$ cat config.mk
export PLATFORM = asap7
export DESIGN_NAME = cache_ctrl_dm
export DESIGN_NICKNAME = d
export VERILOG_FILES = /design/src/rtl/cache_ctrl_dm_pkg.sv /design/src/rtl/cache_ctrl_dm_bus_hs.sv /design/src/rtl/cache_ctrl_dm.sv
export SDC_FILE = /design/constraint.sdc
export NUM_CORES = 1
export LEC_CHECK = 0
export ABC_AREA = 1
export BUFFER_PORTS_ARGS = -buffer_cell BUFx2_ASAP7_75t_R
export CORE_MARGIN = 1
export CORE_UTILIZATION = 45
export CORNER = TC
export CTS_CLUSTER_DIAMETER = 40
export DETAILED_ROUTE_END_ITERATION = 10
export MAX_ROUTING_LAYER = M5
export PLACE_DENSITY = 0.68
export SYNTH_ARGS = -nofsm -noshare
export SYNTH_HDL_FRONTEND = slang
export SYNTH_SLANG_ARGS = --single-unit
$ cat constraint.sdc
# times in ps, capacitances in fF
create_clock -name clk -period 547 [get_ports clk]
set_input_delay 27.35 -clock clk [delete_from_list [all_inputs] [get_ports clk]]
set_output_delay 27.35 -clock clk [all_outputs]
set_load 2 [all_outputs]
$ cat src/rtl/cache_ctrl_dm_pkg.sv
// Shared definitions for the direct-mapped cache controller.
// Bus/CPU request encodings, error codes, widths and the controller state type.
package cache_ctrl_dm_pkg;

  localparam int unsigned IOSTATEWIDTH = 2;
  localparam int unsigned ADDRWIDTH    = 16;
  localparam int unsigned WORDWIDTH    = 16;
  localparam int unsigned ERRWIDTH     = 2;

  // Request encodings shared by the CPU port and memBus; 2'b11 is illegal.
  localparam logic [IOSTATEWIDTH-1:0] IDEL = 2'd0;
  localparam logic [IOSTATEWIDTH-1:0] RD   = 2'd1;
  localparam logic [IOSTATEWIDTH-1:0] WT   = 2'd2;

  localparam logic [ERRWIDTH-1:0] ERR_NONE    = 2'd0;
  localparam logic [ERRWIDTH-1:0] ERR_TIMEOUT = 2'd1;
  localparam logic [ERRWIDTH-1:0] ERR_BADRW   = 2'd2;

  typedef enum logic [1:0] {
    CsIdle     = 2'd0,
    CsWbWait   = 2'd1,
    CsFillWait = 2'd2,
    CsResp     = 2'd3
  } cache_state_e;

endpackage

$ cat src/rtl/cache_ctrl_dm_bus_hs.sv
// Bus handshake tracker shared by both wait states of the cache controller.
// Ports:
//   clk, reset  clock and asynchronous active-low reset
//   start       pulse on entry to a wait state: clears busy flag and counter
//   active      high while a wait state is occupied
//   ack         bus acknowledge (low = busy/not granted, high = idle/done)
//   done        completion: ack high after it has been seen low
//   timeout     transaction has been open for TIMEOUT wait cycles
module cache_bus_hs #(
  parameter int unsigned TIMEOUT = 1023
) (
  input  logic clk,
  input  logic reset,
  input  logic start,
  input  logic active,
  input  logic ack,
  output logic done,
  output logic timeout
);

  localparam int unsigned CNTW = $clog2(TIMEOUT + 1);

  logic            seen_busy_q;
  logic [CNTW-1:0] cnt_q;

  // Ack high before the bus has gone busy means the request was not yet accepted.
  assign done    = active && seen_busy_q && ack;
  assign timeout = active && !done && (cnt_q == CNTW'(TIMEOUT - 1));

  always_ff @(posedge clk or negedge reset) begin
    if (!reset) begin
      seen_busy_q <= 1'b0;
      cnt_q       <= '0;
    end else if (start) begin
      seen_busy_q <= 1'b0;
      cnt_q       <= '0;
    end else if (active) begin
      if (!ack) begin
        seen_busy_q <= 1'b1;
      end
      cnt_q <= cnt_q + 1'b1;
    end
  end

endmodule

$ cat src/rtl/cache_ctrl_dm.sv
// Direct-mapped, write-back, write-allocate cache between a CPU port and one memBus requester.
// Ports:
//   clk, reset                       clock, asynchronous active-low reset
//   cpuRw, cpuAddr, cpuWdata         CPU request, held until cpuReady
//   cpuRdata, cpuReady               read data and one-cycle completion pulse
//   rwToBus, addrToBus, dataToBus    bus request (writeback or fill)
//   dataFromBus                      fill data
//   rdEnFromBus, wbDoneFromBus       read / write acknowledges
//   errReg                           sticky error code
module cache_ctrl_dm
  import cache_ctrl_dm_pkg::*;
#(
  parameter int unsigned LINES   = 16,
  parameter int unsigned TIMEOUT = 1023
) (
  input  logic                    clk,
  input  logic                    reset,
  input  logic [IOSTATEWIDTH-1:0] cpuRw,
  input  logic [ADDRWIDTH-1:0]    cpuAddr,
  input  logic [WORDWIDTH-1:0]    cpuWdata,
  output logic [WORDWIDTH-1:0]    cpuRdata,
  output logic                    cpuReady,
  output logic [IOSTATEWIDTH-1:0] rwToBus,
  output logic [ADDRWIDTH-1:0]    addrToBus,
  output logic [WORDWIDTH-1:0]    dataToBus,
  input  logic [WORDWIDTH-1:0]    dataFromBus,
  input  logic                    rdEnFromBus,
  input  logic                    wbDoneFromBus,
  output logic [ERRWIDTH-1:0]     errReg
);

  localparam int unsigned IDXW = $clog2(LINES);
  localparam int unsigned TAGW = ADDRWIDTH - IDXW;

  cache_state_e state_q, state_d;

  logic [TAGW-1:0]      tag_q  [LINES];
  logic [WORDWIDTH-1:0] line_q [LINES];
  logic [LINES-1:0]     valid_q, dirty_q;

  logic [IOSTATEWIDTH-1:0] bus_rw_q, bus_rw_d;
  logic [ADDRWIDTH-1:0]    bus_addr_q, bus_addr_d;
  logic [WORDWIDTH-1:0]    bus_data_q, bus_data_d;
  logic [WORDWIDTH-1:0]    rdata_q, rdata_d;
  logic [ERRWIDTH-1:0]     err_q, err_d;

  logic                 wr_en, wr_dirty, clr_dirty;
  logic [WORDWIDTH-1:0] wr_data;
  logic                 hs_start, hs_active, hs_ack, hs_done, hs_timeout;

  logic [IDXW-1:0] idx;
  logic [TAGW-1:0] tag;
  logic            req_ok, hit, victim_dirty;

  assign idx          = cpuAddr[IDXW-1:0];
  assign tag          = cpuAddr[ADDRWIDTH-1:IDXW];
  assign req_ok       = (cpuRw == RD) || (cpuRw == WT);
  assign hit          = valid_q[idx] && (tag_q[idx] == tag);
  assign victim_dirty = valid_q[idx] && dirty_q[idx];

  assign hs_active = (state_q == CsWbWait) || (state_q == CsFillWait);
  assign hs_ack    = (state_q == CsWbWait) ? wbDoneFromBus : rdEnFromBus;

  cache_bus_hs #(
    .TIMEOUT(TIMEOUT)
  ) u_bus_hs (
    .clk    (clk),
    .reset  (reset),
    .start  (hs_start),
    .active (hs_active),
    .ack    (hs_ack),
    .done   (hs_done),
    .timeout(hs_timeout)
  );

  always_ff @(posedge clk or negedge reset) begin
    if (!reset) begin
      state_q <= CsIdle;
    end else begin
      state_q <= state_d;
    end
  end

  always_comb begin
    state_d = state_q;
    unique case (state_q)
      CsIdle: begin
        if (cpuRw != IDEL) begin
          if (!req_ok || hit)              state_d = CsResp;
          else if (victim_dirty)           state_d = CsWbWait;
          else if (cpuRw == WT)            state_d = CsResp;
          else                             state_d = CsFillWait;
        end
      end
      CsWbWait: begin
        if (hs_done)         state_d = (cpuRw == RD) ? CsFillWait : CsResp;
        else if (hs_timeout) state_d = CsResp;
      end
      CsFillWait: begin
        if (hs_done || hs_timeout) state_d = CsResp;
      end
      CsResp:  state_d = CsIdle;
      default: state_d = CsIdle;
    endcase
  end

  always_comb begin
    bus_rw_d   = bus_rw_q;
    bus_addr_d = bus_addr_q;
    bus_data_d = bus_data_q;
    rdata_d    = rdata_q;
    err_d      = err_q;
    hs_start   = 1'b0;
    wr_en      = 1'b0;
    wr_dirty   = 1'b0;
    wr_data    = cpuWdata;
    clr_dirty  = 1'b0;
    unique case (state_q)
      CsIdle: begin
        if (req_ok) begin
          if (hit) begin
            if (cpuRw == RD) begin
              rdata_d = line_q[idx];
            end else begin
              wr_en    = 1'b1;
              wr_dirty = 1'b1;
            end
          end else if (victim_dirty) begin
            bus_rw_d   = WT;
            bus_addr_d = {tag_q[idx], idx};
            bus_data_d = line_q[idx];
            hs_start   = 1'b1;
          end else if (cpuRw == WT) begin
            // Whole-word write to a clean line needs no fill.
            wr_en    = 1'b1;
            wr_dirty = 1'b1;
          end else begin
            bus_rw_d   = RD;
            bus_addr_d = cpuAddr;
            hs_start   = 1'b1;
          end
        end else if (cpuRw != IDEL) begin
          err_d   = ERR_BADRW;
          rdata_d = '0;
        end
      end
      CsWbWait: begin
        if (hs_done) begin
          clr_dirty = 1'b1;
          bus_rw_d  = IDEL;
          if (cpuRw == RD) begin
            bus_rw_d   = RD;
            bus_addr_d = cpuAddr;
            hs_start   = 1'b1;
          end else begin
            wr_en    = 1'b1;
            wr_dirty = 1'b1;
          end
        end else if (hs_timeout) begin
          bus_rw_d = IDEL;
          err_d    = ERR_TIMEOUT;
          rdata_d  = '0;
        end
      end
      CsFillWait: begin
        if (hs_done) begin
          bus_rw_d = IDEL;
          wr_en    = 1'b1;
          wr_data  = dataFromBus;
          rdata_d  = dataFromBus;
        end else if (hs_timeout) begin
          bus_rw_d = IDEL;
          err_d    = ERR_TIMEOUT;
          rdata_d  = '0;
        end
      end
      CsResp:  ;
      default: ;
    endcase
  end

  always_ff @(posedge clk or negedge reset) begin
    if (!reset) begin
      bus_rw_q   <= IDEL;
      bus_addr_q <= '0;
      bus_data_q <= '0;
      rdata_q    <= '0;
      err_q      <= ERR_NONE;
      valid_q    <= '0;
      dirty_q    <= '0;
    end else begin
      bus_rw_q   <= bus_rw_d;
      bus_addr_q <= bus_addr_d;
      bus_data_q <= bus_data_d;
      rdata_q    <= rdata_d;
      err_q      <= err_d;
      if (clr_dirty) begin
        dirty_q[idx] <= 1'b0;
      end
      // A write-miss install after writeback overrides the dirty clear.
      if (wr_en) begin
        valid_q[idx] <= 1'b1;
        dirty_q[idx] <= wr_dirty;
      end
    end
  end

  // Tag and data storage need no reset; valid_q gates every use.
  always_ff @(posedge clk) begin
    if (wr_en) begin
      tag_q[idx]  <= tag;
      line_q[idx] <= wr_data;
    end
  end

  assign cpuReady  = (state_q == CsResp);
  assign cpuRdata  = rdata_q;
  assign rwToBus   = bus_rw_q;
  assign addrToBus = bus_addr_q;
  assign dataToBus = bus_data_q;
  assign errReg    = err_q;

endmodule

# Yosys cells after proc, flatten, opt, wreduce, memory -nomap -nowiden
# Memory sizes are Yosys's and may differ from the RTL's.
# Cells that the tools add are included.
dict set report totals {
  word_cells 143
  romBits 0
  memories 2
  regBits 97
  latchBits 0
  ram_bits 448
}
# name words word_bits rd rd_ports_with_merged_regs write_ports line
set memory_table {}
lappend memory_table {line_q 16 16 1 0 1 cache_ctrl_dm.sv:38} ;# logic [WORDWIDTH-1:0] line_q [LINES];
lappend memory_table {tag_q 16 12 1 0 1 cache_ctrl_dm.sv:37} ;# logic [TAGW-1:0] tag_q [LINES];
dict set report op_classes {
  magnitude_cmp 2
  n_addsub 1
  n_shift 0
  eq_ne 23
  div_mod_pow 0
  muxes 74
  bitwise_logic 4
  n_reduce_logical 27
  mul 0
}
# operator n
set op_table {}
lappend op_table {{two-way mux 16 bit} 17}
lappend op_table {{case mux 16 bit (3 select lines)} 1}
lappend op_table {{two-way mux 2 bit} 17}
lappend op_table {{case mux 16 bit (2 select lines)} 1}
lappend op_table {{two-way mux 1 bit} 26}
lappend op_table {{two-way mux 10 bit} 2}
lappend op_table {{inequality test 2 bit (second input constant)} 9}
lappend op_table {{bitwise AND 16 bit} 1}
lappend op_table {{bitwise mux 16 bit} 1}
lappend op_table {{inverter 16 bit} 1}
lappend op_table {{OR 16 bit} 1}
lappend op_table {{inequality test 3 bit (second input constant)} 5}
lappend op_table {{== test 12 bit} 1}
lappend op_table {{adder 10 x 1 -> 10 bit (second input constant)} 1}
lappend op_table {{== test 10 bit (second input constant)} 1}
lappend op_table {{AND reduction 5 bit} 2}
lappend op_table {{binary-select mux 1 bit (select 4 bit)} 2}
lappend op_table {{case mux 2 bit (4 select lines)} 1}
lappend op_table {{AND reduction 4 bit} 2}
lappend op_table {{nonzero test 2 bit} 4}
lappend op_table {{logical AND 1 bit} 7}
lappend op_table {{== test 2 bit (second input constant)} 3}
lappend op_table {{case mux 2 bit (3 select lines)} 1}
lappend op_table {{AND reduction 6 bit} 1}
lappend op_table {{other kinds (16)} 23}

# Longest topological paths before layout
# Gate-level depths: netlist of the first run.
dict set report depth {
  ltp_word 10
  depth_mapped 21
}

# Cells and area by module
# Synthesis of the first run repeated with hierarchy kept, for this count alone.
dict set report hier_totals {
  cells_unflattened 4030
  area_unflattened_um2 474.666
}
# mod area_per_inst_um2 n_inst cells_each
set by_module_without_submodules {}
lappend by_module_without_submodules {cache_ctrl_dm 464.504 1 3961}
lappend by_module_without_submodules {cache_bus_hs 10.162 1 69}

# Least setup slack after synthesis of the first run
# OpenSTA, ideal clock, no wires.
dict set report synth_timing {
  path_type {register -> register}
  start {register state_q[0]}
  end {memory line_q[8][3]}
  path_stages_with_launch 14
  n_path_buf 3
  required_ps 525.6
  t_arrival_ps 414.9
  path_slack_ps 110.7
  path_cell_list {DFFASRHQNx1 INVx1 NAND2x1 INVx1 NAND2x1 AO21x1 NOR2x1 INVx1 BUFx2 AO21x1 BUFx2 BUFx2 NAND2x1 OAI21x1}
}
dict set report synth_via {
  elab_chain_len 8
  word_cells_on_any_way 14
}
# element line
set synth_lines {}
lappend synth_lines {{start: declaration} cache_ctrl_dm.sv:35} ;# cache_state_e state_q, state_d;
lappend synth_lines {{start signal: assignment} cache_ctrl_dm.sv:78} ;# state_q <= CsIdle;
lappend synth_lines {{start signal: assignment} cache_ctrl_dm.sv:80} ;# state_q <= state_d;
lappend synth_lines {{== test 2 x 1 -> 1 bit or == test 2 bit (tied branches)} {cache_ctrl_dm.sv:61, cache_ctrl_dm.sv:62, cache_ctrl_dm.sv:118}}
lappend synth_lines {{logical OR 1 bit} cache_ctrl_dm.sv:61} ;# assign hs_active = (state_q == CsWbWait) || (state_q == CsFillWait);
lappend synth_lines {{logical AND 1 bit (2 in a row)} cache_ctrl_dm_bus_hs.sv:27} ;# assign done = active && seen_busy_q && ack;
lappend synth_lines {{two-way mux 1 bit (on tied branches)} {cache_ctrl_dm.sv:166, cache_ctrl_dm.sv:148}}
lappend synth_lines {{case mux 1 bit (3 select lines)} cache_ctrl_dm.sv:118} ;# unique case (state_q)
lappend synth_lines {{two-way mux 1 bit} cache_ctrl_dm.sv:210} ;# if (wr_en) begin
lappend synth_lines {{two-way mux 1 bit (not written as such)} cache_ctrl_dm.sv:212} ;# line_q[idx] <= wr_data;
lappend synth_lines {{end: declaration} cache_ctrl_dm.sv:38}
# Several ways; a longest one is shown, not always the timed one.

# Worst setup path after layout of the first run
dict set report layout_timing {
  start {register state_q[1]}
  end {memory line_q[5][8]}
}
# The elaborated chain is that of the path after synthesis.

==> results of run 1 <==
==> worst min-delay path: stages <==
cell,delay [ps]
BUFx2,15
BUFx2,17
BUFx2,23
AO21x1,26
AO21x1,20
==> routing by layer <==
layer	vias to the layer above	share of wire (%)
M1	10372	-
M2	15386	42
M3	1177	48
M4	113	8.2
M5	0	1.4
M6	0	0
M7	-	0
==> stage by stage <==
stage	utilization [%]	cells	total power [mW]	setup WS, ps	instance area (sq um)
global route	48.8	3588	5.35	27.4	450
finish	48.8	3588	5.19	44.3	450
CTS	48.8	3588	5.20	60.3	450
global placement	46.5	3438	4.25	23.6	429
detailed placement	46.5	3438	4.27	19.2	429
floorplan	-	3189	4.03	111	424
==> timing repair <==
action                     4_1_cts  5_1_grt
hold buffers                    94        0
setup endpoints to repair        0        0
hold endpoints to repair       241        0
==> cell usage after synthesis (all sizes together) <==
library cell  number
AO221             30
DFFASRHQN         97
AND2              47
NOR2             258
AO32               1
INV              282
AND4               1
AO22              23
XOR2               1
TIEHI              1
OR4                3
OA22               1
OR5                2
NAND3             10
AND3              37
AOI21            144
OAI21            608
AOI22              2
OA21              46
NAND2            563
DFFHQN           448
OAI22            112
OR3               21
AOI211             2
OR2               15
NOR3               5
AO21              71
AND5               1
BUF              261
==> registers in the layout (all words and copies together), names as in the netlist, 10 cells and up <==
| register | flops |
|---|---|
| dataToBus | 16 |
| valid_q | 16 |
| tag_q | 192 |
| cpuRdata | 16 |
| line_q | 256 |
| addrToBus | 16 |
| u_bus_hs.cnt_q | 10 |
| dirty_q | 16 |
==> layout make-up <==
class	count	area, sq um
Fill cell	4681	472
Inverter	282	12.6
Clock buffer	47	12.9
Clock inverter	9	1.31
Sequential cell	545	167
Tap cell	281	8.19
Timing Repair Buffer	323	29.8
Multi-Input combinational cell	2004	214
Tie cell	97	4.24
==> final timing paths <==
path	startpoint	end	slack [ps]	cells after the start
max in group asynchronous	reset	errReg[0]	480	6
hold / removal	cpuAddr[5]	addrToBus[5]	7	5
hold reg to reg	line_q[6][3]	line_q[6][3]	51	1
setup / recovery	state_q[1]	line_q[5][8]	44	11
setup reg to reg	state_q[1]	line_q[5][8]	44	11
min in group asynchronous	reset	dataToBus[8]	10	5
==> power breakdown <==
group / leakage [nW] / switching [mW] / internal (mW)
Sequential: 119 / 0.499 / 2.18
Clock: 21.3 / 0.436 / 0.509
Combinational: 232 / 0.881 / 0.679
==> placed cells by master (no fill, tap or decap), drive strengths merged <==
cell type and instances:
AND5 1, OR2 15, NAND3 10, OR4 3
XOR2 1, AOI211 2, OAI22 112, TIEHI 97
NOR3 5, OAI21 608, INV 289, AOI22 2
NOR2 258, AND4 1, CKINVDC 2, DFFHQN 448
AND2 47, AOI21 144, OA22 1, DFFASRHQN 97
AO21 71, OR3 21, AND3 37, AO22 23
BUF 370, AO221 30, AO32 1, OA21 46
NAND2 563, OR5 2
==> cells by family after synthesis <==
logic type / Yosys count / share of synthesized area, %
AOI/OAI and AO/OA: 1040 / 29.4
xor gates and xnor gates: 1 / 0.0382
buffers and inverters: 543 / 9.18
DFF: 545 / 39.9
other: 1 / 0.0104
and+or+nand+nor: 963 / 21.5
==> impl_metrics.toml, run 1 <==
[timing]
fin_crit_ps = 503
setup_viol = 0
max_freq_mhz = 1990
holdWs_ps = 7.22
max_slew_margin_pct = 37.3
rsz0062_at_grt = "false"
period_share_pct = 91.9
setup-tns-final_ps = 0
hold_viol_final = 0
tightest_slew_ps = 201
finClkSkew_ps = 15.4
maxSlewViolCount = 0

[route]
viasPerCell = 7.54
wire_per_inst_um = 2.48
detailroute.wirelength.m4_um = 731
vias = 27048
wl_m3_mm = 4.30
wl_m2_mm = 3.75
dr.pass1.iters = 4
postRouteAntennaNets = 0
routed_wl_mm = 8.91
drc = 0
drt_iter0_drc = 510

[worst_setup_path]
start_kind = "flop"
crit_chain = "NAND2x1, INVx1, NAND2x1, AO21x1, NOR2x1, INVx2, BUFx6f, AOI21x1, BUFx6f, NAND2x1, OAI21x1"
max_stage_delay_ps = 85
arrival_ps = 594
end_kind = "flop"
worstPathRequired_ps = 639
criticalPathCategory = "reg2reg"
critPathSlowestCell = "DFFASRHQNx1"
critPathMaxFanout = 33
crit_top_cell = "NAND2x1"
path_delay_family = "buffers and inverters"
crit_buf_inv = 4

[clock_network]
clkSlewWorstSetupHoldPaths_ps = 22
h-tree-depth = 1
cts_tree = "done"
cts.root.buffer_cell = "BUFx8"
cts_setup_buffers = 0
cts_buffers = 30
cts_resized = 0
cts_sinks = 545
clock_path_buffers = 3
clk_latency_ps = 107

[floorplanning]
die_h_um = 32.5
fp-row-count = 112
core_sq_um = 923
start_util_pct = 45.5
die_w_um = 32.5
io_pins = 107
die_area_sq_um = 1060

[power_and_ir_drop]
cellLeakagePower_nw = 372
p_per_area_nw_per_um2 = 11500
ir_drop_v = 0.00425

[synthesis]
synth_cell_types = 38
syn_area_sq_um = 420
synth_area_per_cell_sq_um = 0.136
netlist_top_cells_area = "DFFHQNx1 (31%), OAI21x1 (17%), NAND2x1 (10%)"
synth_top_area_cell = "DFFHQNx1"
synth-seq-area-share_pct = 39.9
netlist_instances = 3093
synth_warnings = 1
netlist.area_leader.share_pct = 31.1
ys_seq_elements = 545

[global_routing]
use_m4_pct = 1.41
grt_util_all_layers_pct = 13.0
first_global_vias = 24001
busiest_layer = "M2"
use_m3_pct = 20.1
grt_overflow = 0
grt_max_degree = 68
globalRoutem2Util_pct = 25.7
grt_pass1_wl_mm = 13.6

[worst_hold_path]
worstHoldPathType = "in2reg"

[layout]
final_nets = 3337
antenna_cells = 0
layout-drive-gt1-share_pct = 17.6
syn_to_final_growth_pct = 7.26

[flow_run]
cap_violations = 0

[run_status]
outcome = "complete, no violations"

[placement]
gp_congestion = 0.630
dpl.hpwl_mm = 6.06
port_buffers = 106
Note: power is estimated with default switching activity, not from simulation.
==> run 2, diff against run 1 <==
Settings changed: CORE_ASPECT_RATIO set to 1.25, CTS_BUF_LIST set to BUFx8_ASAP7_75t_R.
==> impl_metrics.toml, run 2 (synthesized netlist as in run 1, its figures left out) <==
[run_status]
outcome = "complete, no violations"

[timing]
hold_viol_final = 0
maxSlewViolCount = 0
rsz0062_at_grt = "false"
finClkSkew_ps = 8.56
fin_crit_ps = 517
period_share_pct = 94.6
max_slew_margin_pct = 23.0
tightest_slew_ps = 247
setup_viol = 0
setup-tns-final_ps = 0
max_freq_mhz = 1930

[layout]
final_common_cell = "OAI21x1"
regMostFlops = "line_q"
final_nets = 3360
seq_area_sq_um = 167
fin_cells = 3672
layout-drive-gt1-share_pct = 18.0
top_regs = "line_q x256, tag_q x192"
layout_common_cells = "OAI21x1 (608), NAND2x1 (478), DFFHQNx1 (448)"
syn_to_final_growth_pct = 7.89
antenna_cells = 0
fill_cells = 4802
largest_reg_flops = 256
multi_input_area_sq_um = 214

[floorplanning]
die_h_um = 36.1
fp-row-count = 126
die_area_sq_um = 1060
die_w_um = 29.3
start_util_pct = 45.3
core_sq_um = 928
io_pins = 107

[clock_network]
clkSlewWorstSetupHoldPaths_ps = 16
cts_tree = "done"
cts-hold-fix-buffers = 77
cts_setup_buffers = 0
cts_buffers = 68
clk_latency_ps = 94
clock_path_buffers = 3
cts.root.buffer_cell = "BUFx8"
h-tree-depth = 3
cts_sinks = 545

[global_routing]
grt_max_degree = 57
first_global_vias = 24645
grt_util_all_layers_pct = 13.3
grt_pass1_wl_mm = 13.8
grt_overflow = 0

[power_and_ir_drop]
switching_power_mw = 1.82
p_int_mw = 3.39
p_clk_share_pct = 18.7
ir_drop_v = 0.00424
p_per_area_nw_per_um2 = 11500
pwr-share-comb_pct = 29.8
cellLeakagePower_nw = 371
swShare_pct = 34.9
seqPwrFrac_pct = 51.6

[route]
detailroute.wirelength.m4_um = 626
wl_m2_mm = 3.39
routed_wl_mm = 8.95
drt_iter0_drc = 384
wire_per_inst_um = 2.44
wl_m3_mm = 4.75
postRouteAntennaNets = 0
viasPerCell = 7.38
dr.pass1.iters = 4
vias = 27109
drc = 0

[worst_hold_path]
worstHoldPathType = "in2reg"

[worst_setup_path]
max_stage_delay_ps = 78
start_kind = "flop"
critPathMaxFanout = 33
critPathSlowestCell = "DFFASRHQNx1"
crit_chain = "INVx1, NAND2x1, INVx1, NAND2x1, AO21x1, NOR2x1, INVx2, BUFx10, AOI21x1, BUFx10, NAND2x1, OAI21x1"
crit_top_cell = "NAND2x1"
crit_buf_inv = 5
end_kind = "flop"
criticalPathCategory = "reg2reg"
arrival_ps = 601
worstPathRequired_ps = 630
path_delay_family = "buffers and inverters"

[placement]
dpl.hpwl_mm = 6.19
gp_congestion = 0.617
placed_cells_incl_taps = 3475
port_buffers = 106

[flow_run]
cap_violations = 0
-- run 2: cell count changes in the layout (fill, tap and decap cells not counted), sizes merged --
| cell | delta |
|---|---|
| BUF | +22 |
| INV | +28 |
| CKINVDC | -1 |
-- run 2: worst paths after layout --
kind | start | end | slack (ps) | cells past startpoint
setup / recovery | state_q[0] | line_q[13][15] | 30 | 12
hold / removal | dataFromBus[8] | cpuRdata[8] | 8 | 6
setup reg to reg | state_q[0] | line_q[13][15] | 30 | 12
hold reg to reg | tag_q[2][2] | tag_q[2][2] | 52 | 1
max in group asynchronous | reset | dataToBus[14] | 450 | 7
min in group asynchronous | reset | cpuRdata[4] | 12 | 6
-- run 2: per-layer routing --
layer	part of all wire (%)	up-vias	track usage, %
M1	-	10444	-
M2	38	15420	23.1
M3	53	1072	22.6
M4	7.0	173	1.77
M5	2.1	0	1.87
M6	0	0	-
M7	0	-	-
-- run 2: through the flow --
step | hold WS, ps | area, sq um | power [mW] | setup slack [ps] | util, %
after floorplan | 6.19 | 424 | 4.03 | 111 | -
after global placement | 51.2 | 430 | 4.26 | 35.4 | 46.4
after detailed placement | 51.7 | 430 | 4.27 | 29.7 | 46.4
after CTS | 0.976 | 453 | 5.23 | 58.4 | 48.8
after global routing | 3.99 | 453 | 5.39 | 16.1 | 48.8
final | 8.31 | 453 | 5.21 | 29.6 | 48.8
-- run 2: cell type report --
cell class              count  area share (%)
clock inverters            36           0.480
clock buffers              84            3.24
multi-input cells        2004            47.2
inverters                 282            2.77
well taps                 316            2.03
tie cells                  97           0.937
flip-flops and latches    545            37.0
repair buffers            308            6.36
-- run 2: worst register-to-register path: stages (launching register included) --
cell and delay [ps]:
DFFASRHQNx1 78, INVx1 22, NAND2x1 37, INVx1 19, NAND2x1 22, AO21x1 37, NOR2x1 26, INVx2 41
BUFx10 49, AOI21x1 63, BUFx10 45, NAND2x1 53, OAI21x1 16
-- run 2: power groups by stage --
| stage | Sequential (mW) | Clock, mW | Combinational (mW) |
|---|---|---|---|
| CTS | 2.69 | 0.982 | 1.56 |
| detailed placement | 2.73 | 0 | 1.54 |
| finish | 2.69 | 0.974 | 1.55 |
| global route | 2.73 | 1.02 | 1.64 |
| floorplan | 2.68 | 0 | 1.35 |
| global placement | 2.73 | 0 | 1.53 |
==> run 3, diff against run 2 <==
Settings changed: SYNTH_HIERARCHICAL set to 1, SYNTH_MINIMUM_KEEP_SIZE set to 0.
==> impl_metrics.toml, run 3 <==
[power_and_ir_drop]
cellLeakagePower_nw = 423
swShare_pct = 36.7
p_clk_share_pct = 18.6
p_per_area_nw_per_um2 = 10500
seqPwrFrac_pct = 42.8
switching_power_mw = 1.94
pwr-share-comb_pct = 38.6
p_int_mw = 3.34
ir_drop_v = 0.00328

[clock_network]
cts.root.buffer_cell = "BUFx8"
cts_sinks = 545
cts_tree = "done"
clkSlewWorstSetupHoldPaths_ps = 16
clock_path_buffers = 3
clk_latency_ps = 93
cts_setup_buffers = 0
h-tree-depth = 3
cts_buffers = 70
cts-hold-fix-buffers = 32

[layout]
antenna_cells = 0
seq_area_sq_um = 167
layout_common_cells = "NAND2x1 (1,520), INVx1 (664), DFFHQNx1 (448)"
regMostFlops = "line_q"
syn_to_final_growth_pct = 6.05
layout-drive-gt1-share_pct = 12.5
fill_cells = 5420
top_regs = "line_q x256, tag_q x192"
final_common_cell = "NAND2x1"
final_nets = 4274
finish.instance_area_sq_um = 503
multi_input_area_sq_um = 249
fin_cells = 4604
largest_reg_flops = 256

[floorplanning]
fp-row-count = 134
die_h_um = 38.3
io_pins = 107
start_util_pct = 45.2
die_w_um = 31.0
die_area_sq_um = 1190
core_sq_um = 1050

[global_routing]
first_global_vias = 27687
grt_max_degree = 67
grt_overflow = 0
grt_util_all_layers_pct = 14.5
grt_pass1_wl_mm = 16.3

[placement]
port_buffers = 106
dp_slack_ps = 19.2
dpl.hpwl_mm = 7.54
placed_cells_incl_taps = 4451
gp_congestion = 0.644
placed_cell_area_sq_um = 484

[timing]
maxSlewViolCount = 0
tightest_slew_ps = 194
fin_crit_ps = 516
setup-tns-final_ps = 0
max_freq_mhz = 1940
setup_viol = 0
max_slew_margin_pct = 39.4
finClkSkew_ps = 7.51
period_share_pct = 94.3
fin_ws_ps = 31.0
rsz0062_at_grt = "false"
hold_viol_final = 0
holdWs_ps = 9.57

[synthesis]
netlist.area_leader.share_pct = 28.0
netlist_instances = 4030
synth-seq-area-share_pct = 35.3
synth_top_area_cell = "NAND2x1"
synth_warnings = 33
synth_cell_types = 44
synth_commonest_cells = "NAND2x1 (1,520), INVx1 (641), DFFHQNx1 (448), NOR2x1 (292), OAI21x1 (208)"
yosysMostFrequentCell = "NAND2x1"
synth-main-ff-cell = "DFFHQNx1"
ys_seq_elements = 545
synth_area_per_cell_sq_um = 0.118
synthArstFlopShare_pct = 17.8
netlist_top_cells_area = "NAND2x1 (28%), DFFHQNx1 (28%), DFFASRHQNx1 (7.7%)"
syn_area_sq_um = 475

[worst_setup_path]
critPathSlowestCell = "DFFASRHQNx1"
crit_buf_inv = 5
crit_chain = "INVx1, NOR2x1, INVx1, AO21x1, AND3x1, AND3x1, INVx2, BUFx6f, AOI21x1, BUFx3, NAND2x1, NAND2x1"
arrival_ps = 593
start_kind = "flop"
end_kind = "flop"
criticalPathCategory = "reg2reg"
reg2reg_setup_slack_ps = 31
max_stage_delay_ps = 78
path_delay_family = "buffers and inverters"
critPathMaxFanout = 22
worstPathRequired_ps = 624

[run_status]
outcome = "complete, no violations"

[worst_hold_path]
worstHoldPathType = "in2reg"

[route]
vias = 31530
drt_iter0_drc = 527
routed_wl_mm = 11.1
dr.pass1.iters = 5
postRouteAntennaNets = 0
viasPerCell = 6.85
wire_per_inst_um = 2.41
drc = 0

[flow_run]
cap_violations = 0
==> run 3: worst paths after layout <==
path                                 start            to  cells past startpoint
hold / removal             dataFromBus[11]  cpuRdata[11]                      7
hold reg to reg                 valid_q[0]    valid_q[0]                      1
min in group asynchronous            reset  cpuRdata[11]                      6
max in group asynchronous            reset    valid_q[0]                      6
setup / recovery                state_q[1]  line_q[1][8]                     12
setup reg to reg                state_q[1]  line_q[1][8]                     12
==> run 3: cell type report <==
cell class	instances	area share, %
Timing Repair Buffer	289	5.41
Clock buffer	85	2.95
Tap cell	336	1.95
Inverter	651	5.73
Sequential cell	545	33.3
Multi-Input combinational cell	2566	49.5
Tie cell	97	0.843
Clock inverter	35	0.377
==> run 3: through the flow <==
step,util [%],power [mW]
finish,48.0,5.29
global route,48.0,5.47
CTS,48.0,5.30
detailed placement,46.1,4.33
global placement,46.1,4.31
floorplan,-,4.07
==> run 3: power groups by stage <==
stage	registers (mW)	logic [mW]	clock network [mW]
after floorplan	2.28	1.80	0
after global placement	2.30	2.02	0
after detailed placement	2.30	2.03	0
after CTS	2.26	2.04	0.992
after global routing	2.28	2.15	1.04
final	2.26	2.04	0.986
==> run 3: cell families (layout without fill, tap and decap cells) <==
group	count (synthesis)	in the layout	share of synthesized area (%)
AND/OR/NAND/NOR	1956	1956	37.1
flip-flops	545	545	35.3
AO/OA/AOI/OAI	600	600	15.1
other	2	97	0.0184
XOR/XNOR	10	10	0.338
buffers and inverters	917	1060	12.2
==> run 3: worst reg2reg max path, stage by stage (launching register included) <==
cell	delay (ps)
DFFASRHQNx1	78
INVx1	25
NOR2x1	29
INVx1	29
AO21x1	28
AND3x1	52
AND3x1	41
INVx2	38
BUFx6f	56
AOI21x1	32
BUFx3	42
NAND2x1	32
NAND2x1	18
==> run 3: layer usage <==
metal,track usage (%),vias up,wire length (um)
M7,-,-,0
M6,-,0,0
M5,2.25,0,260
M4,1.66,214,927
M3,24.8,1489,5900
M2,24.8,17438,3990
M1,-,12389,-
